File: config.mk
export PLATFORM = asap7
export DESIGN_NAME = sigdel_decim
export DESIGN_NICKNAME = d
export VERILOG_FILES = /design/src/rtl/sigdel_decim.sv
export SDC_FILE = /design/constraint.sdc
export NUM_CORES = 1
export LEC_CHECK = 0
export ABC_CLOCK_PERIOD_IN_PS = 1738
export BUFFER_PORTS_ARGS = -buffer_cell BUFx2_ASAP7_75t_R
export CAP_MARGIN = 0
export CORE_ASPECT_RATIO = 0.8
export CORE_MARGIN = 0.5
export CORE_UTILIZATION = 50
export CORNER = BC
export CTS_CLUSTER_SIZE = 30
export DETAILED_ROUTE_END_ITERATION = 10
export GPL_TIMING_DRIVEN = 0
export PLACE_DENSITY = 0.73
export SETUP_SLACK_MARGIN = 40.0
export SYNTH_ARGS = -nofsm -noshare
export SYNTH_HDL_FRONTEND = slang
export SYNTH_SLANG_ARGS = --single-unit
File: constraint.sdc
# times in ps, capacitances in fF
create_clock -name clk -period 1738 [get_ports clk]
set_input_delay 173.8 -clock clk [delete_from_list [all_inputs] [get_ports clk]]
set_output_delay 173.8 -clock clk [all_outputs]
set_load 10 [all_outputs]
File: src/rtl/sigdel_decim.sv
// -----------------------------------------------------------------------------
// sigdel_decim
//
// Purpose:
//   Second-order CIC (sinc2) decimator for a 1-bit sigma-delta bitstream.
//   Every accepted input bit is integrated twice. On every R-th accepted bit
//   (R = 2**DEC_LOG2) the second integrator is passed through two comb
//   stages, and the result is scaled and saturated into an unsigned PCM
//   sample. The first two decimated results are discarded while the comb
//   delay line fills. Samples are produced from the third decimation
//   event onwards.
//
// Ports:
//   clk        rising-edge system clock
//   rst        synchronous, active-high reset (priority over everything)
//   ena        block enable; when low all state holds and out_valid is 0
//   in_bit     modulator output bit (weight 0 or 1)
//   in_valid   in_bit is accepted on an edge with ena=1 and in_valid=1
//   out_data   decimated sample, unsigned OUT_W bits, held between updates
//   out_valid  one-cycle pulse marking a new out_data value
//   settled    high once the first valid sample has been produced
// -----------------------------------------------------------------------------
module sigdel_decim #(
  parameter int DEC_LOG2 = 4,
  parameter int OUT_W    = 8
) (
  input  logic             clk,
  input  logic             rst,
  input  logic             ena,
  input  logic             in_bit,
  input  logic             in_valid,
  output logic [OUT_W-1:0] out_data,
  output logic             out_valid,
  output logic             settled
);

  // Internal arithmetic width: y spans 0..R^2, which needs 2*DEC_LOG2+1 bits.
  // All integrator/comb math wraps modulo 2^BW; the comb differences recover
  // the true value because it always fits in BW bits.
  localparam int BW    = 2 * DEC_LOG2 + 1;
  localparam int SHIFT = 2 * DEC_LOG2 - OUT_W;

  localparam logic [DEC_LOG2-1:0] CNT_MAX = {DEC_LOG2{1'b1}};
  localparam logic [DEC_LOG2-1:0] CNT_ONE = {{(DEC_LOG2-1){1'b0}}, 1'b1};

  typedef enum logic [1:0] {
    WARM0 = 2'd0,
    WARM1 = 2'd1,
    RUN   = 2'd2
  } state_t;

  // Scale the comb output down to OUT_W bits and clamp. Only y = R^2 can
  // exceed the output range when SHIFT is zero, mapping full scale to all-ones.
  function automatic logic [OUT_W-1:0] map_sample(input logic [BW-1:0] y);
    logic [BW-1:0] scaled;
    scaled = y >> SHIFT;
    if (|scaled[BW-1:OUT_W]) begin
      map_sample = {OUT_W{1'b1}};
    end else begin
      map_sample = scaled[OUT_W-1:0];
    end
  endfunction

  // Registers
  logic [BW-1:0]       i1_q, i1_d;
  logic [BW-1:0]       i2_q, i2_d;
  logic [BW-1:0]       d1_q, d1_d;
  logic [BW-1:0]       d2_q, d2_d;
  logic [DEC_LOG2-1:0] cnt_q, cnt_d;
  state_t              state_q, state_d;
  logic [OUT_W-1:0]    out_data_q, out_data_d;
  logic                out_valid_q, out_valid_d;
  logic                settled_q, settled_d;

  // Datapath signals
  logic                accept_s;
  logic                dec_event_s;
  logic [BW-1:0]       i1_sum_s;
  logic [BW-1:0]       i2_sum_s;
  logic [BW-1:0]       c1_s;
  logic [BW-1:0]       y_s;
  logic [OUT_W-1:0]    sample_s;

  // Integrator/comb arithmetic; the second integrator and the comb use the
  // already-updated values so a decimation event sees the R-th bit.
  always_comb begin
    accept_s    = ena & in_valid;
    dec_event_s = accept_s & (cnt_q == CNT_MAX);
    i1_sum_s    = i1_q + {{(BW-1){1'b0}}, in_bit};
    i2_sum_s    = i2_q + i1_sum_s;
    c1_s        = i2_sum_s - d1_q;
    y_s         = c1_s - d2_q;
    sample_s    = map_sample(y_s);
  end

  // Next-state logic for the filter state and the warm-up FSM.
  always_comb begin
    i1_d        = i1_q;
    i2_d        = i2_q;
    d1_d        = d1_q;
    d2_d        = d2_q;
    cnt_d       = cnt_q;
    state_d     = state_q;
    out_data_d  = out_data_q;
    out_valid_d = 1'b0;
    settled_d   = settled_q;

    if (accept_s) begin
      i1_d  = i1_sum_s;
      i2_d  = i2_sum_s;
      cnt_d = cnt_q + CNT_ONE;
    end else begin
      cnt_d = cnt_q;
    end

    // Comb delays advance on every decimation event, warm-up included, so the
    // delay line is primed by the time samples are released.
    if (dec_event_s) begin
      d1_d = i2_sum_s;
      d2_d = c1_s;
    end else begin
      d1_d = d1_q;
    end

    case (state_q)
      WARM0: begin
        if (dec_event_s) begin
          state_d = WARM1;
        end else begin
          state_d = WARM0;
        end
      end
      WARM1: begin
        if (dec_event_s) begin
          state_d = RUN;
        end else begin
          state_d = WARM1;
        end
      end
      RUN: begin
        if (dec_event_s) begin
          out_data_d  = sample_s;
          out_valid_d = 1'b1;
          settled_d   = 1'b1;
        end else begin
          state_d = RUN;
        end
      end
      default: begin
        state_d = WARM0;
      end
    endcase
  end

  // State register with synchronous reset; reset discards any partial frame.
  always_ff @(posedge clk) begin
    if (rst) begin
      i1_q        <= '0;
      i2_q        <= '0;
      d1_q        <= '0;
      d2_q        <= '0;
      cnt_q       <= '0;
      state_q     <= WARM0;
      out_data_q  <= '0;
      out_valid_q <= 1'b0;
      settled_q   <= 1'b0;
    end else begin
      i1_q        <= i1_d;
      i2_q        <= i2_d;
      d1_q        <= d1_d;
      d2_q        <= d2_d;
      cnt_q       <= cnt_d;
      state_q     <= state_d;
      out_data_q  <= out_data_d;
      out_valid_q <= out_valid_d;
      settled_q   <= settled_d;
    end
  end

  assign out_data  = out_data_q;
  assign out_valid = out_valid_q;
  assign settled   = settled_q;

endmodule

# Word-level counts from Yosys, hierarchy flattened
# Index checks and enable logic that the tools add are counted.
[op_classes]
n_reduce_logical = 3
order_cmp = 0
n_mux = 6
n_addsub = 5
bitwise_logic = 3
n_eq_ne = 4
mul = 0
shifts = 0
div = 0
[ops]
columns = ["op", "count"]
rows = [
  ["$sub A9 B9 Y9", 2],
  ["$add A9 B1 Y9", 1],
  ["$add A9 B9 Y9", 1],
  ["$mux W8", 1],
  ["$pmux W2 S3", 1],
  ["$add A4 B1 Y4 const B", 1],
  ["$eq A4 B4 Y1 const B", 1],
  ["$mux W2", 2],
  ["$and A1 B1 Y1", 2],
  ["$eq A2 B1 Y1 const B", 1],
  ["$eq A2 B2 Y1 const B", 1],
  ["$logic_not A2 Y1", 1],
  ["$mux W1", 2],
  ["$ne A2 B2 Y1 const B", 1],
  ["$reduce_and A2 Y1", 1],
  ["$reduce_or A2 Y1", 1],
  ["$not A1 Y1", 1],
]
[totals]
input_bits = 5
reg_bits = 52
ramBits = 0
rom_bits = 0
latch_bits = 0
n_memories = 0

# Depth between registers and ports, before layout
# Gate-level depths: netlist of run 1.
[logic_depth]
ltp_word = 5
depth_mapped = 25
mapped_depth_nobuf = 23

# Worst setup path after synthesis of run 1
# OpenSTA, ideal clock, no wires.
[synth_path]
path_type = "input to register"
start = "in in_bit"
end = "reg out_data_q[4], in the netlist out_data[4]"
t_arrival_ps = 712.4
setup_ps = 14.9
setup_slack_ps = 1010.7
cell_stages = 21
cell_sequence = "NAND2x1 > XNOR2x2 > FAx1 > FAx1 > FAx1 > FAx1 > FAx1 > INVx1 > FAx1 > FAx1 > INVx1 > FAx1 > INVx1 > FAx1 > XOR2x2 > BUFx2 > OR4x1 > OR3x1 > AO21x1 > AND5x1 > AND2x4"
[synth_between]
elab_chain_cells = 5
[synth_lines]
columns = ["element", "line_no", "source"]
rows = [
  ["start: declaration", "30", "input logic in_bit,"],
  ["$add A9 B1 Y9", "89", "i1_sum_s = i1_q + {{(BW-1){1'b0}}, in_bit};"],
  ["$add A9 B9 Y9", "90", "i2_sum_s = i2_q + i1_sum_s;"],
  ["$sub A9 B9 Y9", "91", "c1_s = i2_sum_s - d1_q;"],
  ["$sub A9 B9 Y9", "92", "y_s = c1_s - d2_q;"],
  ["$mux W8", "57", "if (|scaled[BW-1:OUT_W]) begin"],
  ["end signal: assignment", "174", "out_data_q <= out_data_d;"],
  ["end: declaration", "71", "logic [OUT_W-1:0] out_data_q, out_data_d;"],
]
# No other way between the ends.
# A chain may end at the register's enable or synchronous reset.

# Worst setup path in the final report of run 1
[layout_path]
start = "in in_bit"
end = "reg out_data_q[1], in the netlist out_data[1]"
# The elaborated chain is that of the path after synthesis.

==> metrics.csv, run 1 <==
metric;value;unit
startpoint_type;input port;
min_path_type;reg2reg;
relSlewSlack;75.7;%
cts_max_path_buffers;2;
clk_latency;46;ps
start_util;51.4;%
async_flop_share;0;%
path_max_fanout;10;
holdBufCountCts;0;
worstPathArrival;781;ps
setup_violations;0;
antenna_left;0;
cts_root_buffer;BUFx4;
peakVddDrop;503;µV
syn_avg_cell_area;0.123;µm²
cts_setup_buffers;0;
slew_violations;0;
cts_sinks;52;
fin_crit;743;ps
finish.utilization;55.3;%
syn_inst;475;
route.detailed.drc;0;
routedWlPerCell;2.14;µm
ys.flop_type;DFFHQNx1;
cts_htree_levels;2;
drv_cap;0;
cp.required;1776;ps
outcome;completed;
die_w;13.1;µm
track_usage;10.7;%
overflow;0;
fmax;1350;MHz
p_leak;44.0;nW
syn-cell-area;58.5;µm²
drt_iter0_markers;131;
hpwl;891;µm
ys_seq_elements;52;
drive_gt1_share;32.9;%
io_buffers;13;
die-height;10.7;µm
worstSetupPathType;in2reg;
routed_wl;1210;µm
rows;35;
fin_nets;513;
dr.pass1.iters;4;
area_growth_syn_to_layout;7.68;%
placed_area;61.5;µm²
syn-num-nets;493;
finalHoldViolCount;0;
p_per_area;1710;nW/µm²
grt_pass1_vias;3964;
final_cell_area;63.0;µm²
grt_max_degree;17;
tritoncts;built;
ys_types;39;
gp_congestion;0.589;
worst_pin_slew;77.6;ps
die_area;140;µm²
rsz0062_at_grt;no;
cts_made_buffers;5;
coreArea;114;µm²
cts_resized;0;
vias_per_cell;8.01;
power.total;0.108;mW
finalSetupTns;0;ps
vias;4532;
setup.worst_path.end_class;register;
final.period_utilization;42.8;%
clkTransAtPathRegs;22;ps
fin_skew;3.61;ps
antenna_cells;0;
yosys_warnings;1;
grt_pass1_wl;1890;µm
ios;15;
yosysSeqAreaShare;25.9;%
[area by class of cell]
type / count / area (µm²)
clock buffer: 8 / 1.50
fill: 598 / 50.8
tap: 70 / 2.04
multi-input combinational: 347 / 38.9
buffer: 35 / 2.68
inverter: 41 / 1.79
sequential: 52 / 15.2
timing repair buffer: 13 / 0.948
[cells in the final DEF, fill, tap and decap left out, types with 7 or more instances in the layout]
master | netlist | layout
FAx1 | 13 | 13
NOR2x1 | 7 | 7
DFFHQNx1 | 52 | 52
AND3x1 | 9 | 9
OR2x2 | 9 | 9
AND5x1 | 7 | 7
OR4x1 | 25 | 25
NAND2x1 | 45 | 45
OA211x2 | 34 | 34
XNOR2x2 | 22 | 22
XOR2x2 | 8 | 8
MAJx2 | 7 | 7
INVx1 | 41 | 41
OR3x1 | 57 | 57
AND2x4 | 7 | 7
BUFx2 | 32 | 45
AO21x1 | 55 | 55
[state kept, by name (all words and copies together) (netlist names)]
| signal | cells |
|---|---|
| settled | 1 |
| d1_q | 9 |
| cnt_q | 4 |
| out_valid | 1 |
| i2_q | 9 |
| i1_q | 9 |
| state_q | 2 |
| out_data | 8 |
| d2_q | 9 |
[routing by layer]
layer,up-vias,wire length [µm],GRT usage (%)
M1,1688,-,-
M2,2489,484,27.8
M3,334,563,19.9
M4,21,150,3.11
M5,0,14,1.54
M6,0,0,0
M7,-,0,0
[stage by stage]
step	hold WS [ps]	setup WS, ps	cells
after floorplan	35.2	1011	475
final	37.2	995	566
after global routing	37.8	977	566
after CTS	37.1	993	566
after detailed placement	36.6	941	558
after global placement	35.8	950	558
[power breakdown]
part           switching [mW]  internal, mW  total (mW)
Clock                  0.0159        0.0236      0.0394
Sequential            0.00112        0.0461      0.0472
Combinational          0.0126       0.00876      0.0213
Total                  0.0295        0.0784       0.108
[cell families after synthesis]
| family | synth area share [%] |
|---|---|
| fa+ha+maj | 6.11 |
| compound gates | 22.0 |
| simple gates | 29.5 |
| flops | 25.9 |
| buf+inv | 7.65 |
| xor+xnor | 8.82 |
[cells in the mapped netlist (2+ instances only)]
| cell | number | area (µm²) |
|---|---|---|
| OR3x1 | 57 | 4.99 |
| AO21x1 | 55 | 4.81 |
| DFFHQNx1 | 52 | 15.2 |
| NAND2x1 | 45 | 3.94 |
| INVx1 | 41 | 1.79 |
| OA211x2 | 34 | 3.97 |
| BUFx2 | 32 | 2.33 |
| OR4x1 | 25 | 2.55 |
| XNOR2x2 | 22 | 3.53 |
| FAx1 | 13 | 2.65 |
| AND3x1 | 9 | 0.787 |
| OR2x2 | 9 | 0.787 |
| XOR2x2 | 8 | 1.28 |
| AND2x4 | 7 | 1.02 |
| AND5x1 | 7 | 0.816 |
| MAJx2 | 7 | 0.919 |
| NOR2x1 | 7 | 0.612 |
| AND2x2 | 6 | 0.525 |
| AO31x2 | 4 | 0.933 |
| OAI21x1 | 4 | 0.467 |
| AOI21x1 | 3 | 0.350 |
| NOR3x1 | 3 | 0.481 |
| OA31x2 | 3 | 0.656 |
| AO221x1 | 2 | 0.292 |
| AOI211x1 | 2 | 0.350 |
| NAND3x1 | 2 | 0.321 |
| OA21x2 | 2 | 0.204 |
| OR5x1 | 2 | 0.233 |
| XNOR2x1 | 2 | 0.350 |
[path summary, 6_finish.rpt]
path / slack (ps) / end / start / cells past startpoint
max reg2reg: 1061 / out_data[1] / i1_q[0] / 23
max: 995 / out_data[1] / in_bit / 22
min: 37 / state_q[0] / state_q[1] / 1
min reg2reg: 37 / state_q[0] / state_q[1] / 1
[critical path: stages]
cell	delay [ps]
BUFx2	16
NAND2x1	14
XNOR2x2	30
FAx1	30
FAx1	74
FAx1	48
FAx1	77
FAx1	31
INVx1	14
FAx1	23
FAx1	19
INVx1	15
FAx1	17
INVx1	15
FAx1	22
XOR2x2	38
BUFx2	27
OR4x1	19
OR3x1	13
AO21x1	13
AND5x1	33
AND2x4	16
No activity file was read; power rests on OpenSTA's default activity.
==> run 2: changes to the inputs <==
- ABC_CLOCK_PERIOD_IN_PS: 1738 -> 700
- clock period: 1738 -> 700 ps (I/O delays scaled with it)
==> run 2 against run 1 <==
  * Critical path type is now reg2reg
  * Setup slack got worse by 920 ps
  * Non-clock buffer count rose by 4
  * Final cell count rose by 0.71%
  * Via count rose by 0.73%
  * Sequential power rose by 150%
  * Sequential share of layout area fell by 0.13 points
  * Clock power rose by 150%
==> metrics.csv, run 2 (same netlist as run 1, synthesis figures left out) <==
metric;value;unit;change
vias_per_cell;8.01;;about the same
setup_violations;0;;unchanged
die_area;140;µm²;unchanged
clk_latency;45;ps;about the same
startpoint_type;register;;
path_max_fanout;10;;unchanged
drt_iter0_markers;131;;unchanged
worstSetupPathType;reg2reg;;
gp_congestion;0.589;;unchanged
rsz0062_at_grt;no;;
tritoncts;built;;
peakVddDrop;1270;µV;+150%
clkTransAtPathRegs;23;ps;about the same
fin_crit;630;ps;
route.detailed.drc;0;;unchanged
layoutNonFillerInstCount;570;;+0.71%
p_per_area;4270;nW/µm²;+150%
finalSetupTns;0;ps;unchanged
antenna_cells;0;;unchanged
drv_cap;0;;unchanged
min_path_type;reg2reg;;
cts_root_buffer;BUFx4;;
outcome;completed;;
worstPathArrival;669;ps;-112 ps
holdBufCountCts;0;;unchanged
place_inst;558;;unchanged
final_common_cell;OR3x1;;
fmax;1590;MHz;
drive_gt1_share;33.4;%;+0.54 points
grt_max_degree;17;;unchanged
rows;35;;unchanged
cts_max_path_buffers;2;;unchanged
coreArea;114;µm²;unchanged
routedWlPerCell;2.14;µm;+0.12%
cts_made_buffers;5;;unchanged
dr.pass1.iters;4;;unchanged
fin_skew;3.06;ps;-0.555 ps
die_w;13.1;µm;unchanged
cts_sinks;52;;unchanged
setup.worst_path.end_class;register;;
fin_nets;517;;+0.78%
finalHoldViolCount;0;;unchanged
start_util;51.4;%;unchanged
grt_pass1_wl;1910;µm;+0.69%
cts_htree_levels;2;;unchanged
routed_wl;1220;µm;+0.83%
ios;15;;unchanged
cp.required;739;ps;-1037 ps
overflow;0;;unchanged
worst_pin_slew;75.7;ps;-1.88 ps
area_growth_syn_to_layout;8.28;%;
layout_common_cells;OR3x1, AO21x1, DFFHQNx1, BUFx2, NAND2x1;;
grt_pass1_vias;3982;;+0.45%
vias;4565;;+0.73%
slew_violations;0;;unchanged
hpwl;891;µm;unchanged
p_leak;44.3;nW;+0.72%
die-height;10.7;µm;unchanged
antenna_left;0;;unchanged
final.period_utilization;90.0;%;
track_usage;10.8;%;+0.058 points
io_buffers;13;;unchanged
relSlewSlack;76.3;%;+0.59 points
[run 2: worst max-delay path, stage by stage, from the launching register on]
cell	delay, ps
DFFHQNx1	39
BUFx2	24
INVx1	15
NAND2x1	13
XNOR2x2	26
FAx1	54
INVx1	17
FAx1	19
INVx1	14
FAx1	48
BUFx3	19
FAx1	22
FAx1	19
INVx1	13
FAx1	19
FAx1	20
INVx1	14
FAx1	20
INVx1	14
FAx1	27
XOR2x2	40
BUFx2	27
OR4x1	19
OR3x1	13
AO21x1	14
AND5x1	33
AND2x4	16
[run 2: worst paths after layout]
kind / start / end / slack [ps] / cells past startpoint
setup / recovery: i1_q[0] / out_data[4] / 70 / 26
hold / removal: state_q[1] / state_q[0] / 37 / 1
setup reg to reg: i1_q[0] / out_data[4] / 70 / 26
hold reg to reg: state_q[1] / state_q[0] / 37 / 1
[run 2: layout make-up]
| cell class | count | area [µm²] |
|---|---|---|
| buffer | 35 | 2.68 |
| fill | 598 | 50.5 |
| inverter | 41 | 1.79 |
| multi-input combinational | 347 | 38.9 |
| timing repair buffer | 17 | 1.30 |
| sequential | 52 | 15.2 |
| clock buffer | 8 | 1.50 |
| tap | 70 | 2.04 |
[run 2: power breakdown]
part | internal [mW] | total (mW) | leakage, nW | switching [mW]
Sequential | 0.114 | 0.117 | 8.53 | 0.00279
Combinational | 0.0238 | 0.0556 | 34.4 | 0.0318
Clock | 0.0586 | 0.0979 | 1.38 | 0.0394
Total | 0.197 | 0.271 | 44.3 | 0.0739
[run 2: metal layers]
metal	wire, µm	track usage (%)	share of wire (%)	up-vias
M5	14	1.54	1.1	0
M1	-	-	-	1697
M6	0	0	0	0
M4	157	3.11	13	28
M3	567	19.9	46	381
M2	483	28.0	40	2459
M7	0	0	0	-
[run 2: what timing repair did]
item	in CTS	in global routing
setup buffers	2	2
gates resized for setup	0	0
setup endpoints to repair	8	8
pin swaps	2	2
[run 2: metrics by stage]
stage | hold slack, ps | setup WS, ps | power, mW | utilization, % | instance area [µm²]
after floorplan | 35.2 | 74.7 | 0.168 | - | 58.5
after global placement | 35.8 | 15.6 | 0.174 | 54.0 | 61.5
after detailed placement | 36.6 | 6.47 | 0.174 | 54.0 | 61.5
after CTS | 37.1 | 51.0 | 0.270 | 55.5 | 63.2
after global routing | 37.1 | 43.1 | 0.277 | 55.7 | 63.3
final | 37.3 | 70.1 | 0.271 | 55.7 | 63.3
==> run 3: changes to the inputs <==
--- a/config.mk
+++ b/config.mk
@@ -7,3 +7,3 @@
 export LEC_CHECK = 0
-export ABC_CLOCK_PERIOD_IN_PS = 700
+export ABC_CLOCK_PERIOD_IN_PS = 520
 export BUFFER_PORTS_ARGS = -buffer_cell BUFx2_ASAP7_75t_R
@@ -16,4 +16,5 @@
 export DETAILED_ROUTE_END_ITERATION = 10
+export GPL_ROUTABILITY_DRIVEN = 0
 export GPL_TIMING_DRIVEN = 0
-export PLACE_DENSITY = 0.73
+export PLACE_DENSITY = 0.75
 export SETUP_SLACK_MARGIN = 40.0
==> constraint.sdc (replaced) <==
# times in ps, capacitances in fF
create_clock -name clk -period 520 [get_ports clk]
set_input_delay 104 -clock clk [delete_from_list [all_inputs] [get_ports clk]]
set_output_delay 104 -clock clk [all_outputs]
set_load 10 [all_outputs]
==> run 3 against run 2 <==
  * Sequential power grew 35%
  * Global-route usage rose by 0.45 points
  * Die area unchanged
  * Routed wire length is 0.74% higher
  * Clock skew up 0.79 ps
  * The flow now finishes with violations (setup timing)
  * Combinational power grew 41%
==> metrics.csv, run 3 (same netlist as run 1, synthesis figures left out) <==
metric;value;unit;change
outcome;complete, but fails checks;;
violations;setup timing;;
routed_wl;1230;µm;+0.74%
vias;4530;;-0.77%
crit_top_cell;FAx1;;
area_growth_syn_to_layout;11.0;%;
die_area;140;µm²;unchanged
fin_nets;531;;+2.7%
m2_length;467;µm;-3.3%
rsz0062_at_grt;yes;;
io_buffers;13;;unchanged
vias_per_cell;7.76;;-3.1%
tritoncts;built;;
setup.worst_path.end_class;register;;
path_max_fanout;7;;-3
cp_slowest_stage_delay;44;ps;-9 ps
cp-startpoint;in_bit;;
final_common_cell;OR3x1;;
cts_root_buffer;BUFx4;;
finish.utilization;57.0;%;+1.4 points
rows;35;;unchanged
finalHoldViolCount;0;;unchanged
worst_pin_slew;80.5;ps;+4.75 ps
coreArea;114;µm²;unchanged
ios;15;;unchanged
final_cell_area;64.9;µm²;+2.5%
dr.pass1.iters;4;;unchanged
track_usage;11.2;%;+0.45 points
hold-path-endpoint;state_q[0];;
drv_cap;0;;unchanged
p_per_area;5350;nW/µm²;+25%
drive_gt1_share;35.6;%;+2.2 points
crit_slowest_cell;FAx1;;
clkTransAtPathRegs;25;ps;+2 ps
fin_skew;3.85;ps;+0.786 ps
slew_violations;0;;unchanged
cp.required;567;ps;-172 ps
cts_max_path_buffers;2;;unchanged
drt_iter0_markers;144;;+9.9%
worstPathArrival;629;ps;-39 ps
grt_pass1_vias;4070;;+2.2%
fin_crit;583;ps;
reg2reg_depth;24;;-7.7%
startpoint_type;input port;;
setup_violations;8;;+8
wl_m3;576;µm;+1.6%
peakVddDrop;1690;µV;+33%
hpwl;895;µm;+0.47%
final.period_utilization;112;%;
relSlewSlack;74.8;%;-1.5 points
worstSetupPathType;in2reg;;
power.total;0.347;mW;+28%
r2r_start;i1_q[0];;
r2r_slack;-57;ps;-127 ps
routedWlPerCell;2.11;µm;-1.7%
cts_sinks;52;;unchanged
start_util;51.4;%;unchanged
p_leak;46.3;nW;+4.5%
wl_m4;169;µm;+7.6%
layout_common_cells;OR3x1, AO21x1, DFFHQNx1, NAND2x1, BUFx2;;
holdCritStartpoint;state_q[1];;
clk_latency;46;ps;about the same
die-height;10.7;µm;unchanged
antenna_left;0;;unchanged
cts_made_buffers;5;;unchanged
crit_chain;BUFx12f -> XOR2x2 -> OR2x2 -> FAx1 -> INVx1 -> FAx1 -> INVx1 -> FAx1 -> MAJx2 -> MAJx2 -> FAx1 -> INVx1 -> FAx1 -> INVx1 -> FAx1 -> INVx1 -> FAx1 -> XNOR2x2 -> BUFx3 -> OR4x1 -> OR3x1 -> AO21x1 -> AND5x1 -> AND2x4;;
overflow;0;;unchanged
reg2reg_to;out_data[2];;
holdPathStages;1;;unchanged
placed_area;61.6;µm²;+0.24%
antenna_cells;0;;unchanged
die_w;13.1;µm;unchanged
cts_htree_levels;2;;unchanged
fmax;1720;MHz;
grt_pass1_wl;1990;µm;+4.5%
min_path_type;reg2reg;;
route.detailed.drc;0;;unchanged
grt_max_degree;19;;+2
setup_ws;-62.5;ps;-133 ps
[run 3: changes by cell type in the layout (fill, tap and decap cells not counted), sizes merged]
cell     change
BUF         +12
CKINVDC      +1
INV          +1
[run 3: repair_timing]
item,CTS,global route
setup endpoints to repair,9,9
cloned,1,0
hold buffers,0,0
pin swaps,41,7
setup buffers,16,1
gates resized for setup,9,0
[run 3: report_power, final]
group          switching, mW  internal (mW)  leakage (nW)
registers            0.00384          0.154          8.53
logic                 0.0433         0.0352          36.7
clock network         0.0581         0.0530          1.03
[run 3: per-stage QoR]
stage / setup TNS [ps] / hold slack (ps) / setup WS, ps / instances
after floorplan: -848 / 35.2 / -107 / 475
after global placement: -1293 / 35.8 / -163 / 558
after detailed placement: -1315 / 36.5 / -165 / 558
after CTS: -493 / 35.1 / -64.5 / 583
after global routing: -595 / 36.1 / -77.5 / 584
final: -475 / 34.9 / -62.5 / 584
[run 3: critical path, delay by kind of cell]
family	cells	cell delay (ps)
XOR/XNOR	2	62
buffers and inverters	7	101
AO/OA/AOI/OAI	1	16
adder cells (fa/ha/maj)	9	246
AND/OR/NAND/NOR	5	95
[run 3: worst max-delay path by stage]
| stage | cells after the start | endpoint |
|---|---|---|
| CTS | 25 | out_data[2] |
| global route | 25 | out_data[2] |
| floorplan | 21 | out_data[4] |
| global placement | 22 | out_data[4] |
| finish | 24 | out_data[2] |
| detailed placement | 22 | out_data[4] |
[run 3: final cells by class]
class	instances	area (µm²)
Tap cell	70	2.04
Fill cell	561	48.9
Sequential cell	52	15.2
Clock buffer	6	0.948
Buffer	35	2.90
Clock inverter	2	0.452
Inverter	41	1.82
Multi-Input combinational cell	347	38.9
Timing Repair Buffer	31	2.73
[run 3: layer usage]
layer	track usage, %	part of all wire (%)	vias up
M1	-	-	1724
M2	28.3	38	2422
M3	20.7	47	355
M4	4.13	14	29
M5	1.72	1.5	0
M6	0	0	0
M7	0	0	-
